===== src/rtl/clock_pkg.sv =====
// Shared encodings, timer sizing and helpers for the alarm-clock mode controller.
package clock_pkg;

  localparam int unsigned TIMER_W     = 16;
  localparam int unsigned SNOOZE_SECS = 300;

  typedef enum logic [1:0] {
    MODE_CLOCK     = 2'd0,
    MODE_SET_TIME  = 2'd1,
    MODE_SET_ALARM = 2'd2,
    MODE_STOPWATCH = 2'd3
  } mode_e;

  typedef enum logic [1:0] {
    RING_IDLE   = 2'd0,
    RING_RING   = 2'd1,
    RING_SNOOZE = 2'd2
  } ring_e;

  typedef struct packed {
    logic step;
    logic up;
    logic dn;
    logic sel;
  } btn_t;

  function automatic logic is_set_mode(input mode_e m);
    return (m == MODE_SET_TIME) || (m == MODE_SET_ALARM);
  endfunction

  function automatic mode_e next_mode(input mode_e m);
    case (m)
      MODE_CLOCK:     return MODE_SET_TIME;
      MODE_SET_TIME:  return MODE_SET_ALARM;
      MODE_SET_ALARM: return MODE_STOPWATCH;
      default:        return MODE_CLOCK;
    endcase
  endfunction

endpackage


===== src/rtl/sec_timer.sv =====
// Loadable seconds down-counter: decrements on tick, saturates at zero, flags zero.
module sec_timer
  import clock_pkg::*;
#(
  parameter int unsigned W = TIMER_W
) (
  input  logic         i_clk,
  input  logic         i_rst,
  input  logic         i_load,
  input  logic [W-1:0] i_load_val,
  input  logic         i_tick,
  output logic         o_zero
);

  logic [W-1:0] r_count;

  // Load has priority over a coincident tick.
  always_ff @(posedge i_clk or posedge i_rst) begin
    if (i_rst) begin
      r_count <= '0;
    end else if (i_load) begin
      r_count <= i_load_val;
    end else if (i_tick && (r_count != '0)) begin
      r_count <= r_count - W'(1);
    end
  end

  assign o_zero = (r_count == '0);

endmodule


===== src/rtl/mode_controller.sv =====
// Alarm-clock UI controller: mode/edit FSM, idle fallback and alarm ring FSM.
// Define MODE_CTRL_SNOOZE_EN to add the SNOOZE state to the ring FSM.
module mode_controller
  import clock_pkg::*;
#(
  parameter int unsigned RING_SECS = 60,
  parameter int unsigned IDLE_SECS = 30
) (
  input  logic       clk,
  input  logic       RESET,
  input  logic       mode_p,
  input  logic       up_p,
  input  logic       dn_p,
  input  logic       sel_p,
  input  logic       tick_1hz,
  input  logic       alarm_match,
  output logic [1:0] mode,
  output logic       sw_en,
  output logic       field,
  output logic       inc_p,
  output logic       dec_p,
  output logic       armed,
  output logic       ringing
);

  btn_t  w_btn, w_eff;
  mode_e r_mode, w_mode_nxt;
  ring_e r_ring, w_ring_nxt;

  logic r_match_d, w_match_rise, w_any_btn, w_consume;
  logic r_field, r_armed, r_inc, r_dec, r_sw_en, r_ringing;
  logic w_field_nxt, w_armed_nxt, w_inc_nxt, w_dec_nxt, w_sw_en_nxt, w_ringing_nxt;

  logic               w_idle_load, w_idle_tick, w_idle_zero;
  logic [TIMER_W-1:0] w_idle_val;
  logic               w_rt_load, w_rt_tick, w_rt_zero;
  logic [TIMER_W-1:0] w_rt_val;

  assign w_btn        = {mode_p, up_p, dn_p, sel_p};
  assign w_any_btn    = |w_btn;
  assign w_match_rise = alarm_match & ~r_match_d;
  // Any button seen while the alarm is active only silences it.
  assign w_consume    = (r_ring != RING_IDLE) & w_any_btn;
  assign w_eff        = w_consume ? '0 : w_btn;

  // ---------------- mode FSM ----------------
  always_ff @(posedge clk or posedge RESET) begin
    if (RESET) r_mode <= MODE_CLOCK;
    else       r_mode <= w_mode_nxt;
  end

  always_comb begin
    w_mode_nxt = r_mode;
    if (is_set_mode(r_mode) && w_idle_zero) begin
      w_mode_nxt = MODE_CLOCK;
    end else if (w_eff.step) begin
      w_mode_nxt = next_mode(r_mode);
    end
  end

  always_comb begin
    w_field_nxt = r_field;
    w_armed_nxt = r_armed;
    w_inc_nxt   = 1'b0;
    w_dec_nxt   = 1'b0;
    w_sw_en_nxt = (w_mode_nxt == MODE_STOPWATCH);
    if (w_mode_nxt != r_mode) begin
      w_field_nxt = 1'b0;
    end else begin
      case (r_mode)
        MODE_CLOCK: begin
          if (w_eff.sel) w_armed_nxt = ~r_armed;
        end
        MODE_SET_TIME, MODE_SET_ALARM: begin
          if (w_eff.sel) w_field_nxt = ~r_field;
          w_inc_nxt = w_eff.up & ~w_eff.dn;
          w_dec_nxt = w_eff.dn & ~w_eff.up;
        end
        default: ;
      endcase
    end
  end

  // Idle fallback: reload on entry or activity in set modes, held cleared elsewhere.
  assign w_idle_load = ~is_set_mode(w_mode_nxt) | (w_mode_nxt != r_mode) | w_any_btn;
  assign w_idle_val  = is_set_mode(w_mode_nxt) ? TIMER_W'(IDLE_SECS) : '0;
  assign w_idle_tick = is_set_mode(r_mode) & tick_1hz;

  sec_timer #(.W(TIMER_W)) u_idle_timer (
    .i_clk      (clk),
    .i_rst      (RESET),
    .i_load     (w_idle_load),
    .i_load_val (w_idle_val),
    .i_tick     (w_idle_tick),
    .o_zero     (w_idle_zero)
  );

  // ---------------- ring FSM ----------------
  always_ff @(posedge clk or posedge RESET) begin
    if (RESET) r_ring <= RING_IDLE;
    else       r_ring <= w_ring_nxt;
  end

  always_comb begin
    w_ring_nxt = r_ring;
    case (r_ring)
      RING_IDLE: begin
        if (w_match_rise && r_armed) w_ring_nxt = RING_RING;
      end
      RING_RING: begin
        if (w_rt_zero) w_ring_nxt = RING_IDLE;
`ifdef MODE_CTRL_SNOOZE_EN
        else if (w_btn.sel) w_ring_nxt = RING_SNOOZE;
`endif
        else if (w_any_btn) w_ring_nxt = RING_IDLE;
      end
`ifdef MODE_CTRL_SNOOZE_EN
      RING_SNOOZE: begin
        if (w_btn.step || w_btn.up || w_btn.dn) w_ring_nxt = RING_IDLE;
        else if (w_rt_zero)                     w_ring_nxt = RING_RING;
      end
`endif
      default: w_ring_nxt = RING_IDLE;
    endcase
  end

  always_comb begin
    w_ringing_nxt = (w_ring_nxt == RING_RING);
  end

  assign w_rt_load = (w_ring_nxt != r_ring) && (w_ring_nxt != RING_IDLE);
  assign w_rt_tick = (r_ring != RING_IDLE) & tick_1hz;
`ifdef MODE_CTRL_SNOOZE_EN
  assign w_rt_val  = (w_ring_nxt == RING_SNOOZE) ? TIMER_W'(SNOOZE_SECS) : TIMER_W'(RING_SECS);
`else
  assign w_rt_val  = TIMER_W'(RING_SECS);
`endif

  sec_timer #(.W(TIMER_W)) u_ring_timer (
    .i_clk      (clk),
    .i_rst      (RESET),
    .i_load     (w_rt_load),
    .i_load_val (w_rt_val),
    .i_tick     (w_rt_tick),
    .o_zero     (w_rt_zero)
  );

  // ---------------- output registers ----------------
  always_ff @(posedge clk or posedge RESET) begin
    if (RESET) begin
      r_match_d <= 1'b0;
      r_field   <= 1'b0;
      r_armed   <= 1'b0;
      r_inc     <= 1'b0;
      r_dec     <= 1'b0;
      r_sw_en   <= 1'b0;
      r_ringing <= 1'b0;
    end else begin
      r_match_d <= alarm_match;
      r_field   <= w_field_nxt;
      r_armed   <= w_armed_nxt;
      r_inc     <= w_inc_nxt;
      r_dec     <= w_dec_nxt;
      r_sw_en   <= w_sw_en_nxt;
      r_ringing <= w_ringing_nxt;
    end
  end

  assign mode    = r_mode;
  assign sw_en   = r_sw_en;
  assign field   = r_field;
  assign inc_p   = r_inc;
  assign dec_p   = r_dec;
  assign armed   = r_armed;
  assign ringing = r_ringing;

endmodule


===== config.mk =====
export PLATFORM = ihp-sg13g2
export DESIGN_NAME = mode_controller
export DESIGN_NICKNAME = d
export VERILOG_FILES = /design/src/rtl/clock_pkg.sv /design/src/rtl/sec_timer.sv /design/src/rtl/mode_controller.sv
export SDC_FILE = /design/constraint.sdc
export NUM_CORES = 1
export LEC_CHECK = 0
export BUFFER_PORTS_ARGS = -buffer_cell sg13g2_buf_4
export CORE_UTILIZATION = 35
export DETAILED_ROUTE_END_ITERATION = 7
export GPL_TIMING_DRIVEN = 0
export HOLD_SLACK_MARGIN = 0.1
export PLACE_DENSITY = 0.58
export SYNTH_ARGS = -nofsm -noshare
export SYNTH_HDL_FRONTEND = slang
export SYNTH_HIERARCHICAL = 1
export SYNTH_SLANG_ARGS = --single-unit

===== constraint.sdc =====
create_clock -name clk -period 2.85 [get_ports clk]
set_input_delay 0.285 -clock clk [delete_from_list [all_inputs] [get_ports clk]]
set_output_delay 0.285 -clock clk [all_outputs]
set_load 0.05 [all_outputs]

== Yosys cells after proc, flatten, opt, wreduce, memory -nomap -nowiden ==
Index checks and enable logic that the tools add are counted.
Operators by class
  $add $sub $neg: 2
  equality and inequality tests: 9
  multiplexer cells: 20
  bitwise logic cells: 15
  reductions and logical operators: 23
Operators by type and width (number)
  two-way mux 16 bit: 4
  zero test 16 bit: 2
  nonzero test 16 bit: 2
  subtractor 16 x 1 -> 16 bit, second input constant: 2
  nonzero test 2 bit: 6
  two-way mux 2 bit: 5
  == test 2 x 1 -> 1 bit, second input constant: 4
  two-way mux 1 bit: 7
  inverter 1 bit: 7
  AND 1 bit: 6
  == test 2 bit, second input constant: 3
  case mux 2 bit (3 select lines): 1
  logical AND 1 bit: 5
  two-way mux 5 bit: 1
  zero test 2 bit: 2
  two-way mux 4 bit: 1
  inequality test 2 bit: 2
  case mux 2 bit (2 select lines): 1
  OR reduction 4 bit: 1
  AND reduction 3 bit: 1
  logical OR 1 bit: 2
  OR 1 bit: 2
  AND reduction 2 bit: 1
  OR reduction 2 bit: 1
Storage, ports and cells
  bits in registers: 43
  input bits: 8
  output and inout bits: 8

== Logic depth before layout (Yosys ltp) ==
Gate-level depths: netlist (run 1).
  word-level depth: 11
  depth in mapped cells: 10
  gate-level depth less buffers: 8

== Modules after synthesis ==
Netlist (run 1), hierarchy kept.
Modules (own cells, without submodules)
  sec_timer: instances 2, cells an instance 106, area each 1716.4 sq um, seq. area each 783.8 sq um
  mode_controller: instances 1, cells an instance 56, area each 883.6 sq um, seq. area each 440.9 sq um

== Least setup slack after synthesis (run 1) ==
No wires, ideal clock.
  kind: register to register
  start: register u_idle_timer.r_count[10]
  end: register u_idle_timer.r_count[6]
  library setup time: 0.132 ns
  arrival time: 1.449 ns
  setup slack: 1.269 ns
  stages on the path, launching flop included: 10
  clock period less this slack: 1.581 ns
  cells stage by stage: dfrbpq_1 > or3_2 > or4_1 > buf_4 > nor2_1 > inv_1 > nand3_1 > buf_1 > buf_1 > a22oi_1
Between the ends
  cells in the longest elaborated chain, start to end: 9
Ends and longest elaborated chain
  start, declared: RTL line sec_timer.sv:15  | logic [W-1:0] r_count;
  start signal, assigned: RTL line sec_timer.sv:22  | r_count <= i_load_val;
  start signal, assigned: RTL line sec_timer.sv:24  | r_count <= r_count - W'(1);
  zero test 16 bit *: RTL line sec_timer.sv:28  | assign o_zero = (r_count == '0);
  named net w_idle_zero: RTL line mode_controller.sv:34  | logic w_idle_load, w_idle_tick, w_idle_zero;
  logical AND 1 bit *: RTL line mode_controller.sv:54  | if (is_set_mode(r_mode) && w_idle_zero) begin
  two-way mux 2 bit *: RTL line mode_controller.sv:54
  == test 2 x 1 -> 1 bit or == test 2 bit (tied branches): RTL line clock_pkg.sv:28  | return (m == MODE_SET_TIME) || (m == MODE_SET_ALARM);
  logical OR 1 bit: RTL line clock_pkg.sv:28
  inverter 1 bit: RTL line mode_controller.sv:85  | assign w_idle_load = ~is_set_mode(w_mode_nxt) | (w_mode_nxt != r_mode) | w_any_btn;
  OR 1 bit * (2 in a row): RTL line mode_controller.sv:85
  named net w_idle_load: RTL line mode_controller.sv:34
  two-way mux 16 bit or nonzero test 2 bit (tied branches)
Mark *: on every way through the listed nets, which the timed path passes. The rest lies on a longest branch.
A chain may end at the register's enable or synchronous reset.

== Worst setup path after layout (run 1) ==
Same ends and word-level chain as after synthesis.

==> impl_metrics.json, run 1 <==
{
  "clk_latency_ns": 0.23,
  "end_kind": "register",
  "syn_area_um2": 4320,
  "io_pins": 16,
  "setup_violations": 0,
  "diodes": 0,
  "synth_seq_cells": 41,
  "synth_top_cell_by_area": "dfrbpq_1",
  "coreArea_um2": 12100,
  "cts_root_buf": "buf_4",
  "critPathArrivalTime_ns": 2.40,
  "drive_gt1_share_pct": 11.8,
  "max_freq_mhz": 435,
  "via_per_inst": 5.77,
  "n_tap_cell": 0,
  "start_util_pct": 35.7,
  "synth_top_cells_by_area": "dfrbpq_1 47%, o21ai_1 8.6%, mux2_1 4.2%",
  "synthCells": 268,
  "cts_setup_buffers": 0,
  "required_ns": 2.95,
  "wl_metal2_um": 4140,
  "crit_family": "buffers and inverters",
  "power.leakage_nw": 460,
  "area_growth_pct": 15.8,
  "rsz0062_at_grt": "false",
  "run_status": "finished clean",
  "powerDensity_nw_per_um2": 381,
  "num_rows": 29,
  "grt_max_degree": 9,
  "yosys.area.top_type_share_pct": 46.5,
  "drtIter0Drc": 74,
  "cts_tree": "done",
  "path_class": "reg -> reg",
  "vias": 1963,
  "grt_overflow": 0,
  "fin_crit_ns": 2.30,
  "maxSlewHeadroom_pct": 86.8,
  "power_mw": 1.90,
  "dp_hpwl_um": 5450,
  "nets": 343,
  "grt_pass1_vias": 1965,
  "cp_num_buf_inv": 7,
  "cts_buffer_depth": 2,
  "drv_slew": 0,
  "synth.yosys.seq_area_share_pct": 46.5,
  "final_antenna_net_count": 0,
  "cts.hold.buffers_added": 0,
  "die_area_um2": 21300,
  "slowest_stage": "nor2_1",
  "path_max_fanout": 8,
  "ir_drop_mv": 2.90,
  "synth_top_flop_cell": "dfrbpq_1",
  "cts_buffers": 9,
  "dr_wl_metal3_um": 2770,
  "first_pass_iters": 4,
  "hold_violations": 0,
  "finClkSkew_ns": 0.00530,
  "die_h_um": 146,
  "cts_resized": 0,
  "ys_types": 34,
  "metal4WireLength_um": 185,
  "crit_top_cell": "buf_1",
  "antenna_found_initial": 0,
  "syn_area_per_cell_um2": 16.1,
  "grtUsageTotal_pct": 4.94,
  "htree_levels": 3,
  "clock-sinks": 41,
  "drc": 0,
  "avgRoutedWirePerCell_um": 20.9,
  "wl_um": 7100,
  "slowest_delay_ns": 0.30,
  "min_path_type": "in -> reg",
  "die_w_um": 146,
  "period_share_pct": 80.6,
  "start_kind": "register",
  "drv_cap": 0,
  "cts.clk_slew.worst_paths_ns": 0.04,
  "place_congestion": 0.436,
  "fin_setup_tns_ns": 0,
  "grt_pass1_wl_um": 11900,
  "worst_pin_slew_ns": 0.330,
  "portBuffers": 15,
  "ys.warnings.count": 5,
  "crit_chain": "or3_2 -> or4_1 -> buf_4 -> buf_1 -> nor2_1 -> inv_1 -> nand3_1 -> buf_1 -> buf_1 -> buf_1 -> buf_1 -> a22oi_1",
  "fanout_violations": 0
}
[cells by family after synthesis]
logic type	Yosys count	synth area share, %
AOI/OAI and AO/OA	49	10.5
xor gates and xnor gates	22	7.40
buffers and inverters	29	5.17
DFF	41	46.5
muxes	11	4.67
other	2	0.336
and+or+nand+nor	114	25.4
[worst paths after layout]
check                                                          start                                  end  slack (ns)  cells past startpoint
max in group asynchronous                                      RESET                    mode[0]$_DFF_PP0_        2.25                      3
worst max register to register  u_idle_timer/r_count[10]$_DFFE_PP0P_  u_idle_timer/r_count[6]$_DFFE_PP0P_        0.55                     12
min in group asynchronous                                      RESET                      sw_en$_DFF_PP0_        0.29                      2
worst min register to register                     armed$_DFFE_PP0P_                    armed$_DFFE_PP0P_        0.31                      1
worst min-delay path                                     alarm_match                  r_match_d$_DFF_PP0_        0.14                      1
worst max-delay path            u_idle_timer/r_count[10]$_DFFE_PP0P_  u_idle_timer/r_count[6]$_DFFE_PP0P_        0.55                     12
[synthesized netlist by cell type, types with 4 or more instances]
cell and number:
dfrbpq_1 41, o21ai_1 41, nand2_1 24, nor2_1 20, inv_1 18, xnor2_1 11
xor2_1 11, mux2_1 10, nand3_1 10, nor4_1 10, and2_1 6, buf_1 6
nand2b_1 6, nand4_1 6, nor2b_1 6, or4_1 6, a21oi_1 5, buf_4 4
nor3_1 4
[power breakdown]
part	total [mW]	switching, mW	internal, mW
Combinational	0.519	0.283	0.236
Clock	0.258	0.135	0.123
Sequential	1.13	0.101	1.03
[stage by stage]
| stage | worst slack [ns] | utilization, % | instance area (µm²) | hold slack (ns) | std cells |
|---|---|---|---|---|---|
| floorplan | 1.27 | - | 4510 | 0.289 | 294 |
| global placement | 0.865 | 39.0 | 4720 | 0.294 | 309 |
| detailed placement | 0.548 | 39.9 | 4830 | 0.290 | 324 |
| CTS | 0.540 | 41.3 | 5000 | 0.129 | 340 |
| global route | 0.358 | 41.3 | 5000 | 0.104 | 340 |
| finish | 0.553 | 41.3 | 5000 | 0.143 | 340 |
[cells in the final DEF, fill, tap and decap left out, types with 2 or more instances in the layout]
master	instances
nand4_1	6
nor4_2	2
or3_1	2
nand2b_1	6
nor2b_1	6
xor2_1	11
mux2_1	10
xnor2_1	11
or4_1	6
nand3_1	10
buf_4	28
nor4_1	10
o21ai_1	41
or2_1	2
or3_2	2
tielo	24
and2_1	6
nand2b_2	2
dfrbpq_1	41
or2_2	2
a22oi_1	2
inv_1	25
nor2_1	20
a21oi_1	5
nor3_1	4
nand2_1	24
buf_1	21
tiehi	4
and4_2	2
[final cells by class]
class | instances | area, µm²
Multi-Input combinational cell | 196 | 2070
Inverter | 18 | 98.0
Timing Repair Buffer | 30 | 327
Tie cell | 28 | 203
Fill cell | 776 | 7100
Buffer | 11 | 125
Clock inverter | 7 | 38.1
Sequential cell | 41 | 2010
Clock buffer | 9 | 131
[per-layer routing]
metal   track usage [%]  vias up  share of wire, %
Metal5                0        -                 0
Metal4                0        2               2.6
Metal3             7.14       44                39
Metal2             13.4      849                58
Metal1                -     1068                 -
[flip-flops by register name (all words and copies together) (netlist names)]
name                  count
u_idle_timer/r_count     16
u_ring_timer/r_count     16
mode                      2
armed                     1
dec_p                     1
field                     1
inc_p                     1
r_match_d                 1
ringing                   1
sw_en                     1
Power figures use the tool's default switching activity.
==> run 2, diff against run 1 <==
- PLACE_DENSITY: 0.58 -> 0.6
- clock period: 2.85 -> 1.8 ns (I/O delays scaled with it)
==> impl_metrics.json, run 2 (synthesis gave the netlist of run 1 again) <==
{
  "die_area_um2": 21300,
  "diodes": 0,
  "cts_buffer_depth": 2,
  "io_pins": 16,
  "min_path_type": "in -> reg",
  "rr_startpoint": "u_idle_timer/r_count[10]$_DFFE_PP0P_",
  "area_growth_pct": 18.3,
  "fin_util_pct": 42.2,
  "path_max_fanout": 8,
  "cts_root_buf": "buf_4",
  "dp_hpwl_um": 5360,
  "place_congestion": 0.436,
  "fanout_violations": 0,
  "antenna_found_initial": 0,
  "avgRoutedWirePerCell_um": 21.0,
  "wl_um": 7250,
  "multi_input_area_um2": 2080,
  "metal4WireLength_um": 71,
  "regArea_um2": 2010,
  "grt_pass1_wl_um": 11900,
  "clk_latency_ns": 0.23,
  "nets": 348,
  "first_pass_iters": 4,
  "finClkSkew_ns": 0.00309,
  "die_h_um": 146,
  "p_comb_share_pct": 27.4,
  "layout_common_cells": "41 x o21ai_1, 41 x dfrbpq_1, 30 x buf_4",
  "cts_buffers": 9,
  "crit_path_start": "u_idle_timer/r_count[10]$_DFFE_PP0P_",
  "cts_tree": "done",
  "setup_violations": 0,
  "clock-sinks": 41,
  "power.leakage_nw": 460,
  "critPathArrivalTime_ns": 1.77,
  "end_kind": "register",
  "drive_gt1_share_pct": 13.6,
  "cts.clk_slew.worst_paths_ns": 0.04,
  "final_antenna_net_count": 0,
  "fin_crit_ns": 1.66,
  "ir_drop_mv": 4.06,
  "clkPwrFrac_pct": 13.5,
  "via_per_inst": 5.52,
  "drv_slew": 0,
  "coreArea_um2": 12100,
  "start_kind": "register",
  "seqPwrFrac_pct": 59.1,
  "hold_violations": 0,
  "powerDensity_nw_per_um2": 590,
  "n_tap_cell": 0,
  "grt_pass1_vias": 1932,
  "drc": 0,
  "start_util_pct": 35.7,
  "portBuffers": 15,
  "finalNonFillerCells": 345,
  "grtUsageTotal_pct": 4.98,
  "period_share_pct": 92.4,
  "grt_max_degree": 9,
  "maxSlewHeadroom_pct": 86.2,
  "drtIter0Drc": 56,
  "worst_pin_slew_ns": 0.347,
  "die_w_um": 146,
  "max_freq_mhz": 601,
  "required_ns": 1.91,
  "dp_cells": 324,
  "vias": 1906,
  "p_switching_mw": 0.813,
  "nFillCells": 754,
  "wl_metal2_um": 4340,
  "swShare_pct": 27.0,
  "power_mw": 3.02,
  "grt_overflow": 0,
  "run_status": "finished clean",
  "hp-start": "sel_p",
  "drv_cap": 0,
  "num_rows": 29,
  "dr_wl_metal3_um": 2840,
  "intPower_mw": 2.20,
  "path_class": "reg -> reg",
  "htree_levels": 3,
  "rsz0062_at_grt": "false"
}
-- run 2: cell count changes in the layout (fill, tap and decap cells not counted), sizes merged --
cell,change
buf,+1
dlygate4sd3,+4
-- run 2: critical path, stage by stage, from the launching register on --
cell and delay (ns):
dfrbpq_1 0.20, or3_2 0.20, or4_1 0.19, buf_4 0.08, buf_2 0.11, nor2_2 0.07, inv_1 0.07, nand3_1 0.07
buf_2 0.12, buf_4 0.13, buf_2 0.11, buf_4 0.12, o21ai_1 0.07
-- run 2: per-layer routing --
layer,track usage [%],share of wire (%),vias up
Metal5,0,0,-
Metal4,0,0.98,0
Metal3,7.32,39,19
Metal2,13.3,60,806
Metal1,-,-,1081
-- run 2: repair_timing --
item / in CTS / in global routing
pin swaps: 1 / 0
endpoints found under the setup margin: 13 / 16
setup buffers: 1 / 0
hold endpoints to repair: 3 / 0
hold buffers: 4 / 0
gates resized for setup: 6 / 3
-- run 2: cell type report --
type,instances,share of cell area [%]
Sequential cell,41,39.3
Tie cell,28,3.98
Clock inverter,7,0.746
Buffer,11,2.52
Multi-Input combinational cell,196,40.8
Inverter,18,1.92
Clock buffer,9,2.56
Timing Repair Buffer,35,8.13
-- run 2: worst paths after layout --
kind | endpoint | slack [ns] | depth (start not counted)
max | u_idle_timer/r_count[4]$_DFFE_PP0P_ | 0.14 | 12
min | armed$_DFFE_PP0P_ | 0.16 | 3
max reg2reg | u_idle_timer/r_count[4]$_DFFE_PP0P_ | 0.14 | 12
min reg2reg | armed$_DFFE_PP0P_ | 0.31 | 1
max in group asynchronous | u_ring_timer/r_count[11]$_DFFE_PP0P_ | 1.02 | 4
min in group asynchronous | sw_en$_DFF_PP0_ | 0.19 | 2
-- run 2: metrics by stage --
stage / hold slack (ns) / setup TNS [ns] / setup WS (ns) / area (µm²)
2_1_floorplan: 0.212 / 0 / 0.219 / 4510
3_3_place_gp: 0.275 / -1.62 / -0.173 / 4720
3_5_place_dp: 0.276 / -4.68 / -0.465 / 4830
4_1_cts: 0.155 / 0 / 0.0383 / 5090
5_1_grt: 0.147 / 0 / 0.0201 / 5110
6_report: 0.159 / 0 / 0.137 / 5110
-- run 2: power groups by stage --
stage / logic [mW] / registers (mW) / clock network, mW
after floorplan: 0.515 / 1.86 / 0
after global placement: 0.769 / 1.80 / 0
after detailed placement: 0.813 / 1.80 / 0
after CTS: 0.830 / 1.78 / 0.427
after global routing: 0.912 / 1.81 / 0.464
final: 0.825 / 1.78 / 0.408
==> run 3, diff against run 2 <==
- SYNTH_HIERARCHICAL: 1 -> unset
==> impl_metrics.json, run 3 <==
{
  "grt_pass1_wl_um": 9630,
  "start_kind": "register",
  "drtIter0Drc": 83,
  "finClkSkew_ns": 0.00925,
  "die_area_um2": 18900,
  "synth_top_cell_by_area": "dfrbpq_1",
  "coreArea_um2": 10000,
  "synth_top_cells_by_area": "dfrbpq_1 55%, nor2_1 6.3%, xnor2_1 6.3%",
  "drv_slew": 0,
  "regToRegSetupSlack_ns": 0.21,
  "fin_crit_ns": 1.59,
  "hold_violations": 0,
  "power_mw": 2.55,
  "hold-path-endpoint": "armed$_DFFE_PP0P_",
  "p_comb_share_pct": 24.7,
  "fin_setup_tns_ns": 0,
  "grtUsageTotal_pct": 4.59,
  "place_congestion": 0.451,
  "powerDensity_nw_per_um2": 602,
  "use_metal4_pct": 0,
  "cp_num_buf_inv": 2,
  "synth_commonest_cells": "41 x dfrbpq_1, 32 x nor2_1, 17 x a21oi_1, 17 x nor3_1, 16 x xnor2_1",
  "run_status": "finished clean",
  "synth_most_common_cell": "dfrbpq_1",
  "post-place-ws_ns": 0.103,
  "synthCells": 218,
  "layout_common_cells": "41 x dfrbpq_1, 32 x nor2_1, 24 x buf_4",
  "end_kind": "register",
  "n_tap_cell": 0,
  "hp-start": "sel_p",
  "portBuffers": 15,
  "cts.clk_slew.worst_paths_ns": 0.04,
  "syn_area_um2": 3690,
  "rsz0062_at_grt": "false",
  "synth_seq_cells": 41,
  "final_antenna_net_count": 0,
  "ys.warnings.count": 1,
  "use_metal2_pct": 11.3,
  "metal3_usage_pct": 7.52,
  "clkPwrFrac_pct": 15.9,
  "min_path_type": "in -> reg",
  "via_per_inst": 6.00,
  "maxSlewHeadroom_pct": 86.4,
  "first_pass_iters": 4,
  "crit_chain": "or2_1 -> or4_1 -> nor3_2 -> a21oi_1 -> o21ai_1 -> buf_2 -> buf_1 -> nor2_1",
  "diodes": 0,
  "num_rows": 26,
  "antenna_found_initial": 0,
  "area_growth_pct": 15.1,
  "synthMuxAreaShare_pct": 0.492,
  "start_util_pct": 36.7,
  "fanout_violations": 0,
  "r2r-end": "u_idle_timer.r_count[9]$_DFFE_PP0P_",
  "power.leakage_nw": 379,
  "synth.yosys.seq_area_share_pct": 54.5,
  "final_common_cell": "dfrbpq_1",
  "fin_ws_ns": 0.209,
  "critPathArrivalTime_ns": 1.69,
  "cts_buffer_depth": 2,
  "drv_cap": 0,
  "synth_xor_area_share_pct": 7.88,
  "slowest_delay_ns": 0.23,
  "max_freq_mhz": 628,
  "wl_um": 5850,
  "slowest_stage": "or4_1",
  "setup_violations": 0,
  "seqPwrFrac_pct": 59.5,
  "dp_hpwl_um": 4210,
  "syn-num-nets": 226,
  "htree_levels": 3,
  "intPower_mw": 1.88,
  "yosys.area.top_type_share_pct": 54.5,
  "vias": 1602,
  "die_h_um": 138,
  "avgRoutedWirePerCell_um": 21.9,
  "fin_util_pct": 42.2,
  "worst_pin_slew_ns": 0.341,
  "grt_overflow": 0,
  "drc": 0,
  "crit_family": "simple AND/OR/NAND/NOR gates",
  "synth_top_flop_cell": "dfrbpq_1",
  "rr_startpoint": "u_idle_timer.r_count[1]$_DFFE_PP0P_",
  "ff2ff_path_depth": 8,
  "syn_area_per_cell_um2": 16.9,
  "ir_drop_mv": 3.65,
  "period_share_pct": 88.4,
  "ys_types": 26,
  "grt_max_degree": 9,
  "whs_ns": 0.145,
  "clock-sinks": 41,
  "synth_compound_area_share_pct": 6.75,
  "synth_simple_gate_area_share_pct": 27.7,
  "synth_comb_area_leader": "simple AND/OR/NAND/NOR gates",
  "required_ns": 1.90,
  "io_pins": 16,
  "drive_gt1_share_pct": 11.2,
  "nFillCells": 624,
  "path_class": "reg -> reg",
  "path_max_fanout": 8,
  "clk_latency_ns": 0.23,
  "nets": 270,
  "cts_tree": "done",
  "die_w_um": 138,
  "grt.busiest_layer": "Metal2",
  "cts_root_buf": "buf_4",
  "cts_buffers": 9,
  "grt_pass1_vias": 1601,
  "p_switching_mw": 0.672,
  "min_path_cells": 3,
  "swShare_pct": 26.3
}
-- run 3: cell count changes after synthesis, moves of 5 or more --
cell / change
nor2_1: +12
nand2_1: -9
mux2_1: -9
xnor2_1: +5
xor2_1: -7
o21ai_1: -32
nor3_1: +13
inv_1: -6
a21oi_1: +12
buf_1: -5
-- run 3: layout make-up --
cell class / count / area, µm² / area share [%]
sequential: 41 / 2010 / 47.4
multi-input combinational: 161 / 1590 / 37.4
timing repair buffer: 33 / 376 / 8.86
clock buffer: 9 / 131 / 3.08
inverter: 12 / 65.3 / 1.54
clock inverter: 7 / 38.1 / 0.899
buffer: 4 / 34.5 / 0.813
-- run 3: per-layer routing --
metal / wire, µm / share of wire, %
Metal2: 3160 / 54
Metal3: 2580 / 44
Metal4: 108 / 1.8
Metal5: 0 / 0
-- run 3: worst max-delay path by stage --
stage / slack (ns) / depth (start not counted) / end / from
floorplan: 0.40 / 6 / u_idle_timer.r_count[4]$_DFFE_PP0P_ / mode[0]$_DFF_PP0_
global placement: 0.27 / 7 / u_idle_timer.r_count[10]$_DFFE_PP0P_ / u_idle_timer.r_count[1]$_DFFE_PP0P_
detailed placement: 0.10 / 8 / u_idle_timer.r_count[15]$_DFFE_PP0P_ / u_idle_timer.r_count[1]$_DFFE_PP0P_
CTS: 0.07 / 8 / u_idle_timer.r_count[9]$_DFFE_PP0P_ / u_idle_timer.r_count[1]$_DFFE_PP0P_
global route: 0.06 / 8 / u_idle_timer.r_count[9]$_DFFE_PP0P_ / u_idle_timer.r_count[3]$_DFFE_PP0P_
finish: 0.21 / 8 / u_idle_timer.r_count[9]$_DFFE_PP0P_ / u_idle_timer.r_count[1]$_DFFE_PP0P_
-- run 3: per-stage QoR --
step                      std cells  cell area (µm²)
after global routing            267             4240
after global placement          233             3900
final                           267             4240
after floorplan                 218             3690
after CTS                       262             4190
after detailed placement        243             3980
-- run 3: worst reg2reg max path, stage delays in order (launching register included) --
cell and delay (ns):
dfrbpq_1 0.21, or2_1 0.14, or4_1 0.23, nor3_2 0.17
a21oi_1 0.09, o21ai_1 0.21, buf_2 0.15, buf_1 0.18
nor2_1 0.08
-- run 3: cells by family after synthesis --
kind of cell | after synthesis
and+or+nand+nor | 113
AOI/OAI and AO/OA | 27
muxes | 1
xor gates and xnor gates | 20
buffers and inverters | 16
DFF | 41
-- run 3: power groups by stage --
stage	clock (mW)	sequential [mW]	combinational (mW)
floorplan	0	1.61	0.351
global placement	0	1.53	0.600
detailed placement	0	1.53	0.614
CTS	0.424	1.52	0.622
global route	0.457	1.53	0.698
finish	0.405	1.52	0.629
-- run 3: timing repair --
item | 4_1_cts | 5_1_grt
endpoints found under the hold margin | 3 | 0
setup endpoints to repair | 0 | 8
setup buffers | 0 | 5
hold buffers | 3 | 0
gates resized for setup | 0 | 1
